Note: the PDK is modified. The flow below ran on ASAP7 with modified .lib files, in which the cells' delays, pin capacitances and power were randomly rescaled. The results are therefore not those of the original ASAP7. The other PDK files (.lef, .gds, wire RC) are unchanged.

### src/rtl/car_request_conditioner_pkg.sv
// Shared constants for the car request conditioner: lane indices and timing defaults
// derived from the 50 MHz divider constant used by the intersection controller.
package car_request_conditioner_pkg;

  localparam int NUM_LANES = 2;
  localparam int LANE_N    = 0;
  localparam int LANE_E    = 1;

  // Same terminal count as the controller's 1 Hz divider.
  localparam logic [31:0] CNT_MAX = 32'd49_999_999;

  // 20 ms debounce and 60 s stuck timeout at 50 MHz.
  localparam int          DEB_CYCLES_DEF   = int'((CNT_MAX + 32'd1) / 32'd50);
  localparam logic [31:0] STUCK_CYCLES_DEF = (CNT_MAX + 32'd1) * 32'd60;

endpackage

### src/rtl/car_request_conditioner_lane_debouncer.sv
// One sensor lane: two-flop synchroniser, stable-count debouncer, debounced level
// and a registered rising-edge pulse.
module lane_debouncer #(
  parameter int DEB_CYCLES = 4
) (
  input  logic CLOCK_50,
  input  logic rst_n,
  input  logic sw_async,
  output logic lvl,
  output logic rise
);

  localparam int CNT_W = $clog2(DEB_CYCLES);
  localparam logic [CNT_W-1:0] CNT_LAST = CNT_W'(DEB_CYCLES - 1);

  logic             sw_meta;
  logic             sw_sync;
  logic [CNT_W-1:0] cnt;

  always_ff @(posedge CLOCK_50 or negedge rst_n) begin
    if (!rst_n) begin
      sw_meta <= 1'b0;
      sw_sync <= 1'b0;
      cnt     <= '0;
      lvl     <= 1'b0;
      rise    <= 1'b0;
    end else begin
      sw_meta <= sw_async;
      sw_sync <= sw_meta;
      rise    <= 1'b0;
      if (sw_sync == lvl) begin
        cnt <= '0;
      end else if (cnt == CNT_LAST) begin
        // Level flips together with the edge pulse so RISE marks the first high cycle.
        lvl  <= sw_sync;
        rise <= sw_sync;
        cnt  <= '0;
      end else begin
        cnt <= cnt + 1'b1;
      end
    end
  end

endmodule

### src/rtl/car_request_conditioner.sv
// Per-lane sensor conditioning feeding the controller's car-present inputs.
// Optional stuck-sensor detection is compiled in with STUCK_DETECT_EN.
module car_request_conditioner
  import car_request_conditioner_pkg::*;
#(
  parameter int          DEB_CYCLES   = DEB_CYCLES_DEF,
  parameter logic [31:0] STUCK_CYCLES = STUCK_CYCLES_DEF
) (
  input  logic                 CLOCK_50,
  input  logic [0:0]           KEY,
  input  logic [NUM_LANES-1:0] SW,
  input  logic [NUM_LANES-1:0] SERVE,
  output logic [NUM_LANES-1:0] LVL,
  output logic [NUM_LANES-1:0] RISE,
  output logic [NUM_LANES-1:0] REQ,
  output logic [NUM_LANES-1:0] STUCK
);

  logic rst_n;
  assign rst_n = KEY[0];

  if (DEB_CYCLES < 2 || STUCK_CYCLES == 32'd0) begin : g_bad_params
    $error("car_request_conditioner: DEB_CYCLES must be >= 2 and STUCK_CYCLES nonzero");
  end

  for (genvar gi = 0; gi < NUM_LANES; gi++) begin : g_lane
    lane_debouncer #(
      .DEB_CYCLES(DEB_CYCLES)
    ) u_deb (
      .CLOCK_50(CLOCK_50),
      .rst_n   (rst_n),
      .sw_async(SW[gi]),
      .lvl     (LVL[gi]),
      .rise    (RISE[gi])
    );
  end

`ifdef STUCK_DETECT_EN
  logic [31:0]          stuck_cnt     [NUM_LANES];
  logic [31:0]          stuck_cnt_nxt [NUM_LANES];
  logic [NUM_LANES-1:0] stuck_nxt;

  always_comb begin
    stuck_nxt = '0;
    for (int i = 0; i < NUM_LANES; i++) begin
      stuck_cnt_nxt[i] = 32'd0;
      if (LVL[i]) begin
        stuck_cnt_nxt[i] = (stuck_cnt[i] == STUCK_CYCLES) ? stuck_cnt[i] : stuck_cnt[i] + 32'd1;
      end
      stuck_nxt[i] = (stuck_cnt_nxt[i] == STUCK_CYCLES);
    end
  end

  // A stuck lane never requests service, even on a fresh rising edge.
  always_ff @(posedge CLOCK_50 or negedge rst_n) begin
    if (!rst_n) begin
      for (int i = 0; i < NUM_LANES; i++) stuck_cnt[i] <= 32'd0;
      STUCK <= '0;
      REQ   <= '0;
    end else begin
      for (int i = 0; i < NUM_LANES; i++) stuck_cnt[i] <= stuck_cnt_nxt[i];
      STUCK <= stuck_nxt;
      REQ   <= (RISE | (REQ & ~SERVE)) & ~STUCK;
    end
  end
`else
  assign STUCK = '0;

  // Set has priority over SERVE so a car arriving on the green edge is not lost.
  always_ff @(posedge CLOCK_50 or negedge rst_n) begin
    if (!rst_n) begin
      REQ <= '0;
    end else begin
      REQ <= RISE | (REQ & ~SERVE);
    end
  end
`endif

endmodule

### config.mk
export PLATFORM = asap7
export DESIGN_NAME = car_request_conditioner
export DESIGN_NICKNAME = d
export VERILOG_FILES = /design/src/rtl/car_request_conditioner_pkg.sv /design/src/rtl/car_request_conditioner_lane_debouncer.sv /design/src/rtl/car_request_conditioner.sv
export SDC_FILE = /design/constraint.sdc
export NUM_CORES = 1
export LEC_CHECK = 0
export BUFFER_PORTS_ARGS = -buffer_cell BUFx3_ASAP7_75t_R
export CAP_MARGIN = 30
export CORE_ASPECT_RATIO = 1.75
export CORE_MARGIN = 1
export CORE_UTILIZATION = 55
export CORNER = TC
export CTS_CLUSTER_SIZE = 28
export DETAILED_ROUTE_END_ITERATION = 10
export HOLD_SLACK_MARGIN = 15.0
export PLACE_DENSITY = 0.85
export SYNTH_ARGS = -nofsm -noshare
export SYNTH_HDL_FRONTEND = slang
export SYNTH_SLANG_ARGS = --single-unit
export TC_NLDM_LIB_FILES = /design/modified/asap7sc7p5t_AO_RVT_TT_nldm_211120.lib /design/modified/asap7sc7p5t_INVBUF_RVT_TT_nldm_220122.lib /design/modified/asap7sc7p5t_OA_RVT_TT_nldm_211120.lib /design/modified/asap7sc7p5t_SIMPLE_RVT_TT_nldm_211120.lib /design/modified/asap7sc7p5t_SEQ_RVT_TT_nldm_220123.lib
export TNS_END_PERCENT = 1
### constraint.sdc
# times in ps, capacitances in fF
create_clock -name CLOCK_50 -period 1120 [get_ports CLOCK_50]
set_input_delay 0 -clock CLOCK_50 [delete_from_list [all_inputs] [get_ports CLOCK_50]]
set_output_delay 0 -clock CLOCK_50 [all_outputs]
set_load 2 [all_outputs]
### asap7_excerpts/config.mk
# Excerpt of asap7/config.mk
# The design's config.mk overrides what is set with ?=.
export DONT_USE_CELLS          = *x1p*_ASAP7* *xp*_ASAP7*
export DONT_USE_CELLS          += SDF* ICG*
export IO_PLACER_H             ?= M4
export IO_PLACER_V             ?= M5
export PLACE_DENSITY ?= 0.60
export MIN_ROUTING_LAYER       ?= M2
export MIN_CLK_ROUTING_LAYER   ?= M4
export MAX_ROUTING_LAYER       ?= M7
### asap7_excerpts/tech.lef
# Excerpt of asap7/lef/asap7_tech_1x_201209.lef
LAYER M1
  TYPE ROUTING ;
  DIRECTION VERTICAL ;
  PITCH 0.036 ;
  WIDTH 0.018 ;
END M1
LAYER M2
  TYPE ROUTING ;
  DIRECTION HORIZONTAL ;
  WIDTH 0.018 ;
  PITCH 0.045 0.036 ;
END M2
LAYER M3
  TYPE ROUTING ;
  DIRECTION VERTICAL ;
  PITCH 0.036 ;
  WIDTH 0.018 ;
END M3
LAYER M4
  TYPE ROUTING ;
  DIRECTION HORIZONTAL ;
  PITCH 0.048 ;
  WIDTH 0.024 ;
END M4
LAYER M5
  TYPE ROUTING ;
  DIRECTION VERTICAL ;
  PITCH 0.048 ;
  WIDTH 0.024 ;
END M5
LAYER M6
  TYPE ROUTING ;
  DIRECTION HORIZONTAL ;
  PITCH 0.064 ;
  WIDTH 0.032 ;
END M6
LAYER M7
  TYPE ROUTING ;
  DIRECTION VERTICAL ;
  PITCH 0.064 ;
  WIDTH 0.032 ;
  TYPE ROUTING ;
  DIRECTION VERTICAL ;
END M7
# Excerpt of asap7/lef/asap7sc7p5t_28_R_1x_220121a.lef
SITE asap7sc7p5t
  CLASS CORE ;
  SIZE 0.054 BY 0.270 ;
END asap7sc7p5t
### asap7_excerpts/setRC.tcl
# Excerpt of asap7/setRC.tcl
# kohm/um and fF/um, for estimates until the routed wires are extracted.
set_layer_rc -layer M2 -resistance 4.62311E-02 -capacitance 1.84542E-01
set_layer_rc -layer M3 -resistance 3.63251E-02 -capacitance 1.53955E-01
set_layer_rc -layer M4 -resistance 2.03083E-02 -capacitance 1.89434E-01
set_layer_rc -layer M5 -resistance 1.93005E-02 -capacitance 1.71593E-01
set_layer_rc -layer M6 -resistance 1.18619E-02 -capacitance 1.76146E-01
set_layer_rc -layer M7 -resistance 1.25311E-02 -capacitance 1.47030E-01
set_wire_rc -signal -resistance 3.23151E-02 -capacitance 1.73323E-01
set_wire_rc -clock -resistance 5.13971E-02 -capacitance 1.44549E-01
### asap7_excerpts/modified/cells.lib
/* modified .lib: these are not the original PDK's values */
/* An excerpt, not the whole library; the values are the modified ones that the flow read. It holds,
   for a selection of cell families, the type with the most total area after synthesis of the first
   run. It also covers part of the worst setup path after synthesis of the first run. Some of that
   path's arcs have their delay table, with only the index points near the path's slews and loads.
   Of an arc's conditions, only those that set its delay on the path are kept. The other tables are
   samples, cut to their first index points. All files have the units and conditions of the first.
   Everything else is left out. */
/* /design/modified/asap7sc7p5t_AO_RVT_TT_nldm_211120.lib (modified) */
library (asap7sc7p5t_AO_RVT_TT_nldm_211120) {
  delay_model : table_lookup;
  capacitive_load_unit (1,ff);
  leakage_power_unit : "1pW";
  time_unit : "1ps";
  voltage_unit : "1V";
  nom_voltage : 0.7;
  lu_table_template (delay_template_7x7_x1) {
    variable_1 : input_net_transition;
    variable_2 : total_output_net_capacitance;
  }
  cell (AO31x2_ASAP7_75t_R) {
    area : 0.23328;
    leakage_power () {
      value : 166.934;
    }
    pin (Y) {
      direction : output;
      function : "(A1 * A2 * A3) + (B)";
      timing () {
        related_pin : "A1";
        timing_sense : positive_unate;
        timing_type : combinational;
        cell_rise (delay_template_7x7_x1) {
          index_1 ("5, 10, 20");
          index_2 ("1.44, 2.88, 5.76");
          values ( \
            "21.8101, 25.7017, 32.4444", \
            "23.2377, 27.1214, 33.8638", \
            "26.4152, 30.2946, 37.0278" \
          );
        }
      }
    }
    pin (A1) {
      direction : input;
      capacitance : 0.908199;
    }
    pin (A2) {
      direction : input;
      capacitance : 0.845371;
    }
    pin (A3) {
      direction : input;
      capacitance : 0.836933;
    }
    pin (B) {
      direction : input;
      capacitance : 0.747655;
    }
  }
}
/* /design/modified/asap7sc7p5t_INVBUF_RVT_TT_nldm_220122.lib (modified) */
library (asap7sc7p5t_INVBUF_RVT_TT_nldm_211120) {
  lu_table_template (delay_template_7x7_x1) {
    variable_1 : input_net_transition;
    variable_2 : total_output_net_capacitance;
  }
  cell (BUFx2_ASAP7_75t_R) {
    area : 0.0729;
    leakage_power () {
      value : 102.319;
    }
    pin (Y) {
      direction : output;
      function : "A";
    }
    pin (A) {
      direction : input;
      capacitance : 0.448794;
    }
  }
  cell (BUFx3_ASAP7_75t_R) {
    area : 0.08748;
    pin (Y) {
      direction : output;
      function : "A";
      timing () {
        related_pin : "A";
        timing_sense : positive_unate;
        timing_type : combinational;
        cell_fall (delay_template_7x7_x1) {
          index_1 ("20, 40");
          index_2 ("2.88, 5.76, 11.52");
          values ( \
            "35.6275, 41.12, 50.6799", \
            "44.9197, 50.5943, 60.4395" \
          );
        }
      }
    }
    pin (A) {
      direction : input;
      capacitance : 0.528856;
    }
  }
  cell (INVx1_ASAP7_75t_R) {
    area : 0.04374;
    leakage_power () {
      value : 25.5794;
    }
    pin (Y) {
      direction : output;
      function : "!A";
      timing () {
        related_pin : "A";
        timing_sense : negative_unate;
        timing_type : combinational;
        cell_rise (delay_template_7x7_x1) {
          index_1 ("5, 10");
          index_2 ("0.72, 1.44");
          values ( \
            "7.52879, 10.727", \
            "9.4823, 12.6613" \
          );
        }
      }
    }
    pin (A) {
      direction : input;
      capacitance : 0.51454;
    }
  }
}
/* /design/modified/asap7sc7p5t_OA_RVT_TT_nldm_211120.lib (modified) */
library (asap7sc7p5t_OA_RVT_TT_nldm_211120) {
  lu_table_template (delay_template_7x7_x1) {
    variable_1 : input_net_transition;
    variable_2 : total_output_net_capacitance;
  }
  cell (OA211x2_ASAP7_75t_R) {
    area : 0.11664;
    pin (Y) {
      direction : output;
      function : "(A1 * B * C) + (A2 * B * C)";
      timing () {
        related_pin : "C";
        timing_sense : positive_unate;
        timing_type : combinational;
        when : "(A1 * A2 * B)";
        cell_fall (delay_template_7x7_x1) {
          index_1 ("20, 40, 80");
          index_2 ("1.44, 2.88");
          values ( \
            "67.3664, 73.885", \
            "79.6384, 86.1474", \
            "102.546, 109.161" \
          );
        }
      }
    }
    pin (A1) {
      direction : input;
      capacitance : 0.517378;
    }
    pin (A2) {
      direction : input;
      capacitance : 0.547922;
    }
    pin (B) {
      direction : input;
      capacitance : 0.417441;
    }
    pin (C) {
      direction : input;
      capacitance : 0.428721;
    }
  }
  cell (OA31x2_ASAP7_75t_R) {
    area : 0.2187;
    pin (Y) {
      direction : output;
      function : "(A1 * B1) + (A2 * B1) + (A3 * B1)";
      timing () {
        related_pin : "A1";
        timing_sense : positive_unate;
        timing_type : combinational;
        cell_fall (delay_template_7x7_x1) {
          index_1 ("20, 40, 80");
          index_2 ("2.88, 5.76, 11.52");
          values ( \
            "49.7702, 59.08, 75.3195", \
            "55.3829, 64.8053, 81.1554", \
            "63.237, 72.9654, 89.5632" \
          );
        }
      }
    }
    pin (A1) {
      direction : input;
      capacitance : 0.934661;
    }
    pin (A2) {
      direction : input;
      capacitance : 0.939496;
    }
    pin (A3) {
      direction : input;
      capacitance : 1.12746;
    }
    pin (B1) {
      direction : input;
      capacitance : 0.531908;
    }
  }
  cell (OAI21x1_ASAP7_75t_R) {
    area : 0.11664;
    leakage_power () {
      value : 123.275;
    }
    pin (Y) {
      direction : output;
      function : "(!A1 * !A2) + (!B)";
    }
    pin (A1) {
      direction : input;
      capacitance : 1.17914;
    }
    pin (A2) {
      direction : input;
      capacitance : 1.00965;
    }
    pin (B) {
      direction : input;
      capacitance : 1.32573;
    }
  }
}
/* /design/modified/asap7sc7p5t_SIMPLE_RVT_TT_nldm_211120.lib (modified) */
library (asap7sc7p5t_SIMPLE_RVT_TT_nldm_211120) {
  lu_table_template (delay_template_7x7_x1) {
    variable_1 : input_net_transition;
    variable_2 : total_output_net_capacitance;
  }
  power_lut_template (power_template_7x7_x1) {
    variable_1 : input_transition_time;
    variable_2 : total_output_net_capacitance;
  }
  cell (AND3x1_ASAP7_75t_R) {
    area : 0.08748;
    leakage_power () {
      value : 70.532;
    }
    pin (Y) {
      direction : output;
      function : "(A * B * C)";
      timing () {
        related_pin : "A";
        timing_sense : positive_unate;
        timing_type : combinational;
        cell_rise (delay_template_7x7_x1) {
          index_1 ("5, 10");
          index_2 ("0.72, 1.44, 2.88");
          values ( \
            "19.7129, 23.117, 28.9388", \
            "20.8791, 24.3258, 30.0807" \
          );
        }
      }
      internal_power () {
        related_pin : "C";
        rise_power (power_template_7x7_x1) {
          index_1 ("5, 10");
          index_2 ("0.72, 1.44, 2.88");
          values ( \
            "0.0971113, 0.101347, 0.105901", \
            "0.0939179, 0.0979599, 0.10254" \
          );
        }
      }
    }
    pin (A) {
      direction : input;
      capacitance : 0.501292;
    }
    pin (B) {
      direction : input;
      capacitance : 0.470063;
    }
    pin (C) {
      direction : input;
      capacitance : 0.469446;
    }
  }
  cell (NAND2x1_ASAP7_75t_R) {
    area : 0.08748;
    leakage_power () {
      value : 48.3548;
    }
    pin (Y) {
      direction : output;
      function : "(!A) + (!B)";
      timing () {
        related_pin : "A";
        timing_sense : negative_unate;
        timing_type : combinational;
        cell_rise (delay_template_7x7_x1) {
          index_1 ("5, 10");
          index_2 ("0.72, 1.44");
          values ( \
            "17.7448, 22.8136", \
            "20.6782, 25.9133" \
          );
        }
      }
    }
    pin (A) {
      direction : input;
      capacitance : 1.0793;
    }
    pin (B) {
      direction : input;
      capacitance : 1.07946;
    }
  }
  cell (NOR2x1_ASAP7_75t_R) {
    area : 0.08748;
    leakage_power () {
      value : 37.7489;
    }
    pin (Y) {
      direction : output;
      function : "(!A * !B)";
      timing () {
        related_pin : "A";
        timing_sense : negative_unate;
        timing_type : combinational;
        cell_rise (delay_template_7x7_x1) {
          index_1 ("5, 10");
          index_2 ("0.72, 1.44");
          values ( \
            "13.7693, 17.9317", \
            "16, 20.1953" \
          );
        }
      }
    }
    pin (A) {
      direction : input;
      capacitance : 1.12152;
    }
    pin (B) {
      direction : input;
      capacitance : 1.13924;
    }
  }
  cell (OR4x1_ASAP7_75t_R) {
    area : 0.10206;
    leakage_power () {
      value : 48.8548;
    }
    pin (Y) {
      direction : output;
      function : "(A) + (B) + (C) + (D)";
      internal_power () {
        related_pin : "D";
        rise_power (power_template_7x7_x1) {
          index_1 ("5, 10, 20");
          index_2 ("0.72, 1.44, 2.88");
          values ( \
            "0.0615649, 0.0640979, 0.066304", \
            "0.0595971, 0.0620091, 0.0643245", \
            "0.0570559, 0.0588092, 0.0609165" \
          );
        }
      }
    }
    pin (A) {
      direction : input;
      capacitance : 0.643869;
    }
    pin (B) {
      direction : input;
      capacitance : 0.596003;
    }
    pin (C) {
      direction : input;
      capacitance : 0.591599;
    }
    pin (D) {
      direction : input;
      capacitance : 0.612611;
    }
  }
  cell (OR5x1_ASAP7_75t_R) {
    area : 0.11664;
    pin (Y) {
      direction : output;
      function : "(A) + (B) + (C) + (D) + (E)";
      timing () {
        related_pin : "C";
        timing_sense : positive_unate;
        timing_type : combinational;
        cell_fall (delay_template_7x7_x1) {
          index_1 ("20, 40, 80, 160");
          index_2 ("1.44, 2.88, 5.76");
          values ( \
            "62.3595, 71.3113, 85.8967", \
            "67.1377, 76.0615, 90.6551", \
            "75.1572, 84.3506, 99.1006", \
            "87.0545, 96.4981, 111.695" \
          );
        }
      }
      timing () {
        related_pin : "D";
        timing_sense : positive_unate;
        timing_type : combinational;
        cell_fall (delay_template_7x7_x1) {
          index_1 ("10, 20, 40, 80");
          index_2 ("2.88, 5.76");
          values ( \
            "70.8769, 85.4843", \
            "73.3713, 87.9567", \
            "77.7269, 92.3141", \
            "84.7925, 99.5425" \
          );
        }
      }
    }
    pin (A) {
      direction : input;
      capacitance : 0.557994;
    }
    pin (B) {
      direction : input;
      capacitance : 0.50724;
    }
    pin (C) {
      direction : input;
      capacitance : 0.505446;
    }
    pin (D) {
      direction : input;
      capacitance : 0.506127;
    }
    pin (E) {
      direction : input;
      capacitance : 0.54642;
    }
  }
  cell (TIEHIx1_ASAP7_75t_R) {
    area : 0.04374;
    leakage_power () {
      value : 0.850528;
    }
    pin (H) {
      direction : output;
      function : "1";
    }
  }
  cell (XOR2x2_ASAP7_75t_R) {
    area : 0.16038;
    leakage_power () {
      value : 193.829;
    }
    pin (Y) {
      direction : output;
      function : "(A * !B) + (!A * B)";
      timing () {
        related_pin : "A";
        timing_sense : positive_unate;
        timing_type : combinational;
        when : "!B";
        cell_rise (delay_template_7x7_x1) {
          index_1 ("5, 10, 20");
          index_2 ("1.44, 2.88");
          values ( \
            "27.1009, 31.697", \
            "28.5201, 33.1131", \
            "31.1516, 35.7232" \
          );
        }
      }
    }
    pin (A) {
      direction : input;
      capacitance : 0.810337;
    }
    pin (B) {
      direction : input;
      capacitance : 0.855387;
    }
  }
}
/* /design/modified/asap7sc7p5t_SEQ_RVT_TT_nldm_220123.lib (modified) */
library (asap7sc7p5t_SEQ_RVT_TT_nldm_220123) {
  lu_table_template (delay_template_7x7) {
    variable_1 : input_net_transition;
    variable_2 : total_output_net_capacitance;
  }
  power_lut_template (passive_power_template_7x1) {
    variable_1 : input_transition_time;
  }
  cell (DFFASRHQNx1_ASAP7_75t_R) {
    area : 0.37908;
    leakage_power () {
      value : 225.073;
    }
    pin (QN) {
      direction : output;
      function : "IQN";
      timing () {
        related_pin : "CLK";
        timing_sense : non_unate;
        timing_type : rising_edge;
        cell_fall (delay_template_7x7) {
          index_1 ("5, 10, 20");
          index_2 ("0.72, 1.44");
          values ( \
            "66.9649, 74.4102", \
            "69.1556, 76.6181", \
            "73.4531, 80.9176" \
          );
        }
      }
    }
    pin (CLK) {
      direction : input;
      capacitance : 0.50456;
      internal_power () {
        when : "(!D * !RESETN * !SETN * !QN)";
        rise_power (passive_power_template_7x1) {
          index_1 ("5, 10");
          values ( \
            "0.245653, 0.242979" \
          );
        }
      }
    }
    pin (D) {
      direction : input;
      capacitance : 0.61223;
    }
    pin (RESETN) {
      direction : input;
      capacitance : 0.806371;
    }
    pin (SETN) {
      direction : input;
      capacitance : 1.1766;
    }
    ff (IQN,IQNN) {
      clear : "!SETN";
      clocked_on : "CLK";
      next_state : "!D";
      preset : "!RESETN";
    }
  }
}
Results with the modified .lib:
== After elaboration in Yosys (flattened, before gate mapping) ==
Index checks and enable logic that the tools add are counted.

* Add/subtract/negate cells: 2
* $mul: 0
* Div/mod/pow operators: 0
* Magnitude comparators: 0
* Equality and inequality tests: 4
* Shift operators: 0
* Multiplexer cells: 8
* Bitwise logic cells: 5
* Reductions and logical operators: 2

{| class="wikitable"
|+ Operators with widths
! operator !! count
|-
| $mux 20 || 4
|-
| $add 20x1->20 const B || 2
|-
| $eq 20x20->1 const B || 2
|-
| $mux 1 || 4
|-
| $reduce_and 2->1 || 2
|-
| $and 2x2->2 || 1
|-
| $eq 1x1->1 || 2
|-
| $not 1->1 || 2
|-
| $not 2->2 || 1
|-
| $or 2x2->2 || 1
|}

* Register bits after elaboration: 50
* Latch bits: 0
* Memory bits (writable): 0
* Memory bits (read-only): 0
* Bits of input ports: 6
* Output and inout bits: 8
* Logic and storage cells: 32
* Memories: 0

== Depth between registers and ports, before layout ==
Gate-level depths: netlist of the first run.

* Depth in word-level cells: 3
* Gate-level depth with buffers: 6
* Depth with buffers taken out: 4

== By module ==
From an unflattened synthesis of the first run, not the netlist that was laid out.

* Cells, all modules: 256
* Area, all modules: 38.520 um^2

{| class="wikitable"
|+ Modules (own cells, without submodules)
! module !! instances !! cells each !! area each (um^2) !! seq. area each (um^2)
|-
| lane_debouncer || 2 || 122 || 18.546 || 9.098
|-
| car_request_conditioner || 1 || 12 || 1.429 || 0.758
|}

== Worst setup path before layout of the first run ==
No wires, ideal clock.

* Path kind: register to register
* Start: register g_lane[0].u_deb.cnt[0]
* End: register g_lane[0].u_deb.cnt[14]
* Library setup time: 10.0 ps
* Arrival time: 389.4 ps
* Required time: 1,110.0 ps
* Path slack: 720.6 ps
* Cell stages (with the launch flop): 6
* Path buffers: 1
* Period minus slack after synthesis: 399.4 ps
* Cells stage by stage: DFFASRHQNx1 -> BUFx3 -> OR5x1 -> OR5x1 -> OA31x2 -> OA211x2

* Cells in the longest elaborated chain, start to end: 3
* Elaborated cells between the ends (all ways): 4
* Those cells by class: add/sub (1); eq/ne (1); mux (2)

{| class="wikitable"
|+ RTL lines
! item !! line !! text
|-
| from (decl) || car_request_conditioner_lane_debouncer.sv:18 || <nowiki>logic [CNT_W-1:0] cnt;</nowiki>
|-
| from (signal assigned) || car_request_conditioner_lane_debouncer.sv:39 || <nowiki>cnt <= cnt + 1'b1;</nowiki>
|-
| $add 20x1->20 / $eq 20x20->1 (equally long branches) || car_request_conditioner_lane_debouncer.sv:39, car_request_conditioner_lane_debouncer.sv:33 ||
|-
| $mux 20 (*) || car_request_conditioner_lane_debouncer.sv:33 || <nowiki>end else if (cnt == CNT_LAST) begin</nowiki>
|-
| $mux 20 (*) || car_request_conditioner_lane_debouncer.sv:31 || <nowiki>if (sw_sync == lvl) begin</nowiki>
|}

Mark *: on every way between the ends. The rest lies on a longest branch, timed or not.
A chain may end at the register's enable or synchronous reset.

== Worst setup path after layout of the first run ==
Ends and elaborated chain as after synthesis.

== Cells and area after synthesis of the first run, for the excerpt's cell types ==
{| class="wikitable"
|+ Cells by type
! cell type !! count !! total area (um^2)
|-
| DFFASRHQNx1 || 50 || 18.954
|-
| AND3x1 || 25 || 2.187
|-
| OR4x1 || 19 || 1.939
|-
| OAI21x1 || 13 || 1.516
|-
| INVx1 || 28 || 1.225
|-
| NAND2x1 || 14 || 1.225
|-
| BUFx2 || 16 || 1.166
|-
| XOR2x2 || 6 || 0.962
|-
| AO31x2 || 4 || 0.933
|-
| OA211x2 || 5 || 0.583
|-
| OR5x1 || 5 || 0.583
|-
| NOR2x1 || 6 || 0.525
|-
| OA31x2 || 1 || 0.219
|-
| BUFx3 || 1 || 0.087
|-
| TIEHIx1 || 1 || 0.044
|-
| other types (10) || 54 || 5.278
|-
| total || 248 || 37.427
|}

== Slew, load and delay along the worst setup path after synthesis of the first run ==
No wires, ideal clock.

* Path kind: register to register
* Launch clock arrival: 0.0 ps

{| class="wikitable"
|+ Arc by arc
! cell type !! pins !! edge in and out !! input slew (ps) !! fanout !! load capacitance (fF) !! cell delay (ps) !! arrival at the output (ps)
|-
| DFFASRHQNx1 || CLK to QN || rise to fall || 0.0 || 1 || 0.53 || 62.8 || 62.8
|-
| BUFx3 || A to Y || fall to fall || 24.9 || 6 || 3.97 || 40.0 || 102.8
|-
| OR5x1 || D to Y || fall to fall || 20.5 || 6 || 3.80 || 78.1 || 180.9
|-
| OR5x1 || C to Y || fall to fall || 46.5 || 3 || 3.00 || 78.0 || 259.0
|-
| OA31x2 || A1 to Y || fall to fall || 40.4 || 8 || 3.77 || 58.4 || 317.3
|-
| OA211x2 || C to Y || fall to fall || 33.9 || 1 || 0.61 || 72.1 || 389.4
|}

* Arrival time: 389.4 ps
* Required time: 1,110.0 ps
* Path slack: 720.6 ps

Results with the modified .lib:
==> results of run 1 <==
==> logic make-up after synthesis <==
kind of cell	Yosys count	share of synthesized area (%)
AO/OA/AOI/OAI	32	11.0
AND/OR/NAND/NOR	111	28.0
XOR/XNOR	8	3.43
other	2	0.234
flip-flops	50	50.6
buffers and inverters	45	6.62
==> per-layer routing <==
metal / GRT usage, % / vias up / part of all wire [%]
M5: 2.69 / 0 / 2.7
M7: 0 / - / 0
M2: 14.2 / 1419 / 30
M1: - / 949 / -
M4: 1.45 / 15 / 5.7
M3: 19.3 / 115 / 61
M6: 0 / 0 / 0
==> synthesized netlist by cell type (2+ instances only) <==
| cell type | number |
|---|---|
| BUFx2 | 16 |
| NAND2x1 | 14 |
| NOR2x1 | 6 |
| INVx1 | 28 |
| AO21x1 | 4 |
| OR2x2 | 10 |
| OR3x1 | 14 |
| OR4x1 | 19 |
| NOR3x1 | 3 |
| OR5x1 | 5 |
| AND4x1 | 10 |
| DFFASRHQNx1 | 50 |
| XOR2x2 | 6 |
| OA211x2 | 5 |
| XNOR2x2 | 2 |
| OAI21x1 | 13 |
| AO31x2 | 4 |
| AND3x1 | 25 |
| OA21x2 | 4 |
| AND2x2 | 5 |
==> state kept, by name, indices dropped and copies added, names as in the netlist <==
register	cells
g_lane.u_deb.lvl	2
g_lane.u_deb.cnt	40
REQ	2
g_lane.u_deb.rise	2
g_lane.u_deb.sw_sync	2
g_lane.u_deb.sw_meta	2
==> worst max-delay path, cell delays in order, from the launching register on <==
cell and delay, ps:
DFFASRHQNx1 110, OR5x1 90, OR5x1 80, OA31x2 62, OA211x2 78
==> worst min-delay path by stage <==
| stage | to | slack (ps) | depth (start not counted) |
|---|---|---|---|
| 6_report | REQ[0] | 17 | 6 |
| 5_1_grt | REQ[0] | 20 | 6 |
| 4_1_cts | REQ[1] | 16 | 6 |
| 3_5_place_dp | g_lane[1].u_deb.sw_meta | 8 | 1 |
| 3_3_place_gp | g_lane[0].u_deb.sw_meta | 8 | 1 |
| 2_1_floorplan | REQ[0] | -27 | 0 |
==> area by class of cell <==
class | count | share of cell area (%)
Timing Repair Buffer | 34 | 6.09
Tie cell | 52 | 5.11
Multi-Input combinational cell | 151 | 35.7
Clock buffer | 6 | 2.13
Inverter | 28 | 2.75
Clock inverter | 2 | 0.328
Sequential cell | 50 | 42.6
Tap cell | 80 | 5.24
==> through the flow <==
| stage | instances | hold WS (ps) |
|---|---|---|
| 2_1_floorplan | 298 | -27.1 |
| 3_3_place_gp | 372 | 8.32 |
| 3_5_place_dp | 372 | 8.41 |
| 4_1_cts | 403 | 16.0 |
| 5_1_grt | 403 | 19.6 |
| 6_report | 403 | 17.3 |
==> report_power, final <==
part           internal, mW  switching, mW  leakage [nW]
clock                0.0197         0.0174          1.06
combinational       0.00280        0.00404          13.9
sequential           0.0283       0.000929          5.66
total                0.0507         0.0224          20.6
==> run metrics, run 1 <==
initial core utilization=56.3%; setup bufs post-CTS=0; crit path to=g_lane[0].u_deb.cnt[14]; Final min period=422 ps; fraction of layout instances using a drive strength above 1=24.5%; CTS tree=done; Register Area=19.0 sq um; maximum vdd drop=0.00101 V; Seq cells post-synth=50; Iteration-0 DRC Markers=58; Setup crit end kind=flip-flop; area of the multi-input gates=15.9 sq um; fin crit share=37.7%; status=completed; routed via count=2498; Root Driver=BUFx4; area delta synth->final=18.9%; most frequent cells in the layout=DFFASRHQNx1 (50), TIEHIx1 (50), INVx1 (28); leakage=20.6 nW; final design area excluding fillers=44.5 sq um; max_cap viols=0; dominant synthesized flop cell=DFFASRHQNx1; pin count of the biggest net entering global routing=51; final net count=328; Worst Tran Pin Value=152 ps; setup_tns=0 ps; Rows=40; Slew headroom=52.6%; dpl hpwl=445 microns; critical path class=reg2reg; Synth top area share=50.6%; Worst-Skew Late Latency=88 ps; die footprint=106 sq um; DR vias/cell=6.20; Cells after Synth=248; Die Ht=12.9 microns; TritonCTS buffer count=5; # port buffers=11; CP required=1205 ps; Seq/Total Area, Yosys=50.6%; # diodes=0; Fillers=302; routed wl M3=388 microns; M2 Wirelength=192 microns; Placed Area=41.7 sq um; crit path from=g_lane[0].u_deb.cnt[0]; R2R depth=4; Hold Vio Cnt, Final=0; gpl congestion=0.541; clock slew seen by the registers of the worst setup and hold paths=43 ps; ys async rst share=100%; Core ar.=66.5 sq um; DR DRC count=0; GRT Total Usage=7.83%; DP Worst Slack=706 ps; Crit path arrival time=507 ps; area leader, netlist=DFFASRHQNx1; RSZ-0062 raised after global routing=false; first-pass GRT wire length=1080 microns; CTS sink count=50; Die W=8.24 microns; synthesized area per cell=0.151 sq um; Fmax=2.37 GHz; Setup-failing EPs final=0; IO Count=14; GR Overflow Total=0; clock skew=6.23 ps; hold buffers post-CTS=23; Bufs on Longest Clock Path=2; power density over the cells=1640 nW/um^2; fin. max-slew vios=0; WL final=634 microns; library cells used by synthesis=25; final worst slack=698 ps; reg-to-reg slack, setup=698 ps; maximum level of the CTS H-tree=2; final core occ=66.9%; CP max FO=8; vias in the first global route=2416; worst hold path class=in2reg; M4 wire len=36 microns; Mapped Area=37.4 sq um; Synth area leaders=DFFASRHQNx1 (51%), AND3x1 (5.8%), OR4x1 (5.2%), OAI21x1 (4.1%), INVx1 (3.3%); Worst R2R End=g_lane[0].u_deb.cnt[14]; Critical Path Source Type=flip-flop; Final ANT Viol Nets=0; DRT Pass-1 Iters=3; min-delay src=SERVE[0]; total power=73.1 uW; WL/cell=1.57 microns; Ys Warns=1; RR Startpoint=g_lane[0].u_deb.cnt[0]
No activity file was read; power rests on OpenSTA's default activity.
==> run 2, diff against run 1 <==
clock period = 390 ps   (was 1120 ps; I/O delays follow)
Results with the modified .lib:
==> run metrics, run 2 (synthesis gave the netlist of run 1 again) <==
status=completed; Worst R2R End=g_lane[0].u_deb.cnt[14]; Final ANT Viol Nets=0 (unchanged); # diodes=0 (unchanged); maximum level of the CTS H-tree=2 (unchanged); Setup-failing EPs final=0 (unchanged); maximum vdd drop=0.00212 V (+110%); M2 Wirelength=192 microns (unchanged); GR Overflow Total=0 (unchanged); gpl congestion=0.532 (-1.7%); pin count of the biggest net entering global routing=51 (unchanged); area delta synth->final=23.0%; fin crit share=97.7% (+60 points); Core ar.=66.5 sq um (unchanged); Iteration-0 DRC Markers=43 (-26%); Bufs on Longest Clock Path=2 (unchanged); vias in the first global route=2469 (+2.2%); Worst Tran Pin Value=129 ps (-22.6 ps); final worst slack=9.07 ps (-689 ps); Fillers=265 (-12%); IO Count=14 (unchanged); hold path cells=6 (unchanged); Crit path arrival time=465 ps (-43 ps); WL final=669 microns (+5.5%); GRT Total Usage=8.18% (+0.35 points); TritonCTS buffer count=5 (unchanged); CTS tree=done; initial core utilization=56.3% (unchanged); DP Worst Slack=20.1 ps (-686 ps); routed via count=2605 (+4.3%); R2R depth=4 (unchanged); Non-Filler Instances=419 (+4.0%); CP max FO=6 (-2); Die Ht=12.9 microns (unchanged); Root Driver=BUFx4; setup bufs post-CTS=0 (unchanged); fin. max-slew vios=0 (unchanged); Worst-Skew Late Latency=88 ps (about the same); Critical Path Source Type=flip-flop; Final min period=381 ps (-41.3 ps); die footprint=106 sq um (unchanged); routed wl M3=423 microns (+9.0%); RR Startpoint=g_lane[0].u_deb.cnt[2]; final net count=345 (+5.2%); min-delay src=SERVE[0]; # placed instances=389 (+4.6%); reg-to-reg slack, setup=9 ps (-689 ps); fraction of layout instances using a drive strength above 1=28.0% (+3.6 points); critical path class=reg2reg; first-pass GRT wire length=1120 microns (+3.8%); final core occ=69.3% (+2.3 points); Setup crit end kind=flip-flop; CTS sink count=50 (unchanged); clock skew=6.44 ps (+0.214 ps); Hold Vio Cnt, Final=0 (unchanged); CP required=474 ps (-731 ps); Top reg by flops=g_lane.u_deb.cnt; worst hold slack=19.9 ps (+2.62 ps); Hold EP=REQ[0]; DRT Pass-1 Iters=4 (+1); DR vias/cell=6.22 (+0.30%); RSZ-0062 raised after global routing=false; worst hold path class=in2reg; dpl hpwl=472 microns (+6.1%); clock slew seen by the registers of the worst setup and hold paths=41 ps (-2 ps); Largest register FFs=40 (unchanged); Fmax=2.63 GHz (+11%); M4 wire len=35 microns (-2.8%); most frequent cells in the layout=DFFASRHQNx1 (50), TIEHIx1 (50), INVx1 (28); DR DRC count=0 (unchanged); WL/cell=1.60 microns (+1.5%); max_cap viols=0 (unchanged); # port buffers=11 (unchanged); Die W=8.24 microns (unchanged); leakage=23.2 nW (+13%); Slew headroom=59.6% (+7.1 points); Rows=40 (unchanged); power density over the cells=4700 nW/um^2 (+190%)
-- run 2: repair_timing --
item                                   4_1_cts  5_1_grt
endpoints found under the hold margin       54        0
setup endpoints to repair                    0        0
hold buffers                                23        0
-- run 2: where the power goes --
part | total [mW] | internal (mW) | switching (mW)
logic | 0.0224 | 0.00965 | 0.0127
registers | 0.0830 | 0.0811 | 0.00182
clock network | 0.111 | 0.0620 | 0.0491
-- run 2: routing by layer --
metal	share of wire [%]	track usage [%]	up-vias
M1	-	-	982
M6	0	0	0
M4	5.2	1.45	19
M5	2.5	2.33	0
M7	0	0	-
M2	29	14.2	1490
M3	63	21.1	114
-- run 2: worst max-delay path: stages (launching register included) --
cell	delay, ps
DFFASRHQNx1	103
OR5x1	85
OR5x1	76
OA31x2	49
OA211x2	65
-- run 2: worst max-delay path by stage --
stage / slack [ps] / cells past startpoint / startpoint / end
3_3_place_gp: 23 / 4 / g_lane[0].u_deb.cnt[2] / g_lane[0].u_deb.cnt[14]
5_1_grt: 5 / 4 / g_lane[0].u_deb.cnt[2] / g_lane[0].u_deb.cnt[14]
4_1_cts: 11 / 4 / g_lane[0].u_deb.cnt[2] / g_lane[0].u_deb.cnt[14]
2_1_floorplan: -2 / 6 / g_lane[1].u_deb.cnt[5] / g_lane[1].u_deb.cnt[15]
6_report: 9 / 4 / g_lane[0].u_deb.cnt[2] / g_lane[0].u_deb.cnt[14]
3_5_place_dp: 20 / 4 / g_lane[0].u_deb.cnt[2] / g_lane[0].u_deb.cnt[14]
-- run 2: through the flow --
stage / power (mW) / cell area, sq um / TNS, ps
6_report: 0.216 / 46.0 / 0
5_1_grt: 0.222 / 46.0 / 0
4_1_cts: 0.216 / 46.0 / 0
3_5_place_dp: 0.104 / 43.2 / 0
3_3_place_gp: 0.104 / 43.2 / 0
2_1_floorplan: 0.0981 / 39.6 / -2.48
-- run 2: area by class of cell --
cell class                      count  area [sq um]  area share [%]
Tap cell                           80          2.33            5.07
Tie cell                           52          2.27            4.94
Clock buffer                        7          1.09            2.37
Timing Repair Buffer               51          4.26            9.25
Sequential cell                    50          19.0            41.2
Inverter                           28          1.22            2.66
Multi-Input combinational cell    151          15.9            34.5
==> run 3, diff against run 2 <==
MAX_ROUTING_LAYER = M5   (was unset)
Results with the modified .lib:
==> run metrics, run 3 (synthesis gave the netlist of run 1 again) <==
RSZ-0062 raised after global routing=false; reg-to-reg slack, setup=8 ps (about the same); routed via count=2541 (-2.5%); Bufs on Longest Clock Path=2 (unchanged); Critical Path Source Type=flip-flop; final core occ=69.3% (unchanged); Root Driver=BUFx4; WL final=660 microns (-1.3%); most frequent cells in the layout=DFFASRHQNx1 (50), TIEHIx1 (50), INVx1 (28); Fillers=280 (+5.7%); fin crit share=97.9% (+0.24 points); maximum vdd drop=0.00176 V (-17%); Crit path arrival time=466 ps (about the same); # port buffers=11 (unchanged); fin. max-slew vios=0 (unchanged); Placed Area=43.2 sq um (unchanged); DP Worst Slack=20.0 ps (-0.0329 ps); GRT Total Usage=10.8% (+2.6 points); Fmax=2.62 GHz (-0.25%); first-pass GRT wire length=1110 microns (-0.45%); clock slew seen by the registers of the worst setup and hold paths=42 ps (about the same); CTS tree=done; Worst-Skew Late Latency=88 ps (about the same); worst hold path class=in2reg; Die W=8.24 microns (unchanged); CP max FO=6 (unchanged); TritonCTS buffer count=5 (unchanged); Final min period=382 ps (+0.955 ps); Setup-failing EPs final=0 (unchanged); final worst slack=8.11 ps (-0.955 ps); clock skew=5.64 ps (-0.798 ps); leakage=23.1 nW (-0.33%); final design area excluding fillers=46.0 sq um (unchanged); DR vias/cell=6.05 (-2.7%); Die Ht=12.9 microns (unchanged); die footprint=106 sq um (unchanged); initial core utilization=56.3% (unchanged); max_cap viols=0 (unchanged); area delta synth->final=23.0% (unchanged); pin count of the biggest net entering global routing=51 (unchanged); gpl congestion=0.565 (+6.2%); CTS sink count=50 (unchanged); WL/cell=1.57 microns (-1.6%); vias in the first global route=2524 (+2.2%); maximum level of the CTS H-tree=2 (unchanged); power density over the cells=4620 nW/um^2 (-1.7%); final net count=345 (unchanged); # diodes=0 (unchanged); Top reg by flops=g_lane.u_deb.cnt; Setup crit end kind=flip-flop; Worst Tran Pin Value=121 ps (-8.23 ps); critical path class=reg2reg; Hold Vio Cnt, Final=0 (unchanged); DRT Pass-1 Iters=3 (-1); Largest register FFs=40 (unchanged); Slew headroom=62.2% (+2.6 points); Iteration-0 DRC Markers=24 (-44%); Core ar.=66.5 sq um (unchanged); DR DRC count=0 (unchanged); IO Count=14 (unchanged); dpl hpwl=465 microns (-1.4%); CP required=474 ps (about the same); Rows=40 (unchanged); Final ANT Viol Nets=0 (unchanged); fraction of layout instances using a drive strength above 1=28.2% (+0.21 points); status=completed; GR Overflow Total=0 (unchanged)
## run 3: changes by cell type in the layout (fill, tap and decap cells not counted), sizes merged
cell	change
BUF	-1
INV	+2
## run 3: worst max-delay path, cell delays in order (launching register included)
cell and delay, ps:
DFFASRHQNx1 102, OR5x1 84, OR5x1 76, OA31x2 49, OA211x2 65
## run 3: final cells by class
cell class	instances	area, sq um	area share [%]
clock buffers	6	0.948	2.06
flip-flops and latches	50	19.0	41.2
multi-input cells	151	15.9	34.5
repair buffers	51	4.26	9.25
inverters	28	1.22	2.66
well taps	80	2.33	5.07
clock inverters	2	0.146	0.317
tie cells	52	2.27	4.94
## run 3: routing by layer
metal	wire length [microns]	global-route usage, %	vias to the layer above
M7	0	-	-
M6	0	-	0
M5	19	2.81	0
M4	37	1.33	19
M3	413	21.1	126
M2	190	13.9	1413
M1	-	-	983
## run 3: path summary, 6_finish.rpt
check                                   startpoint                      end  cells past startpoint
setup / recovery            g_lane[0].u_deb.cnt[2]  g_lane[0].u_deb.cnt[14]                      4
hold / removal                            SERVE[1]                   REQ[1]                      6
setup reg to reg            g_lane[0].u_deb.cnt[2]  g_lane[0].u_deb.cnt[14]                      4
hold reg to reg            g_lane[0].u_deb.sw_meta  g_lane[0].u_deb.sw_sync                      1
max in group asynchronous                      KEY  g_lane[1].u_deb.cnt[12]                      6
min in group asynchronous                      KEY      g_lane[0].u_deb.lvl                      6
## run 3: what timing repair did
| action | 4_1_cts | 5_1_grt |
|---|---|---|
| hold buffers | 23 | 0 |
| hold endpoints to repair | 54 | 0 |
| setup buffers | 0 | 0 |
## run 3: where the power goes
part | internal, mW | switching, mW | total (mW)
clock network | 0.0565 | 0.0508 | 0.107
registers | 0.0811 | 0.00177 | 0.0829
logic | 0.00965 | 0.0128 | 0.0224
## run 3: per-stage QoR
| step | setup TNS (ps) | std cells | hold WS, ps | power [mW] |
|---|---|---|---|---|
| after floorplan | -2.48 | 298 | -27.1 | 0.0981 |
| after global placement | 0 | 389 | 8.35 | 0.104 |
| after detailed placement | 0 | 389 | 8.43 | 0.104 |
| after CTS | 0 | 420 | 16.4 | 0.213 |
| after global routing | 0 | 420 | 23.8 | 0.218 |
| final | 0 | 420 | 24.1 | 0.213 |
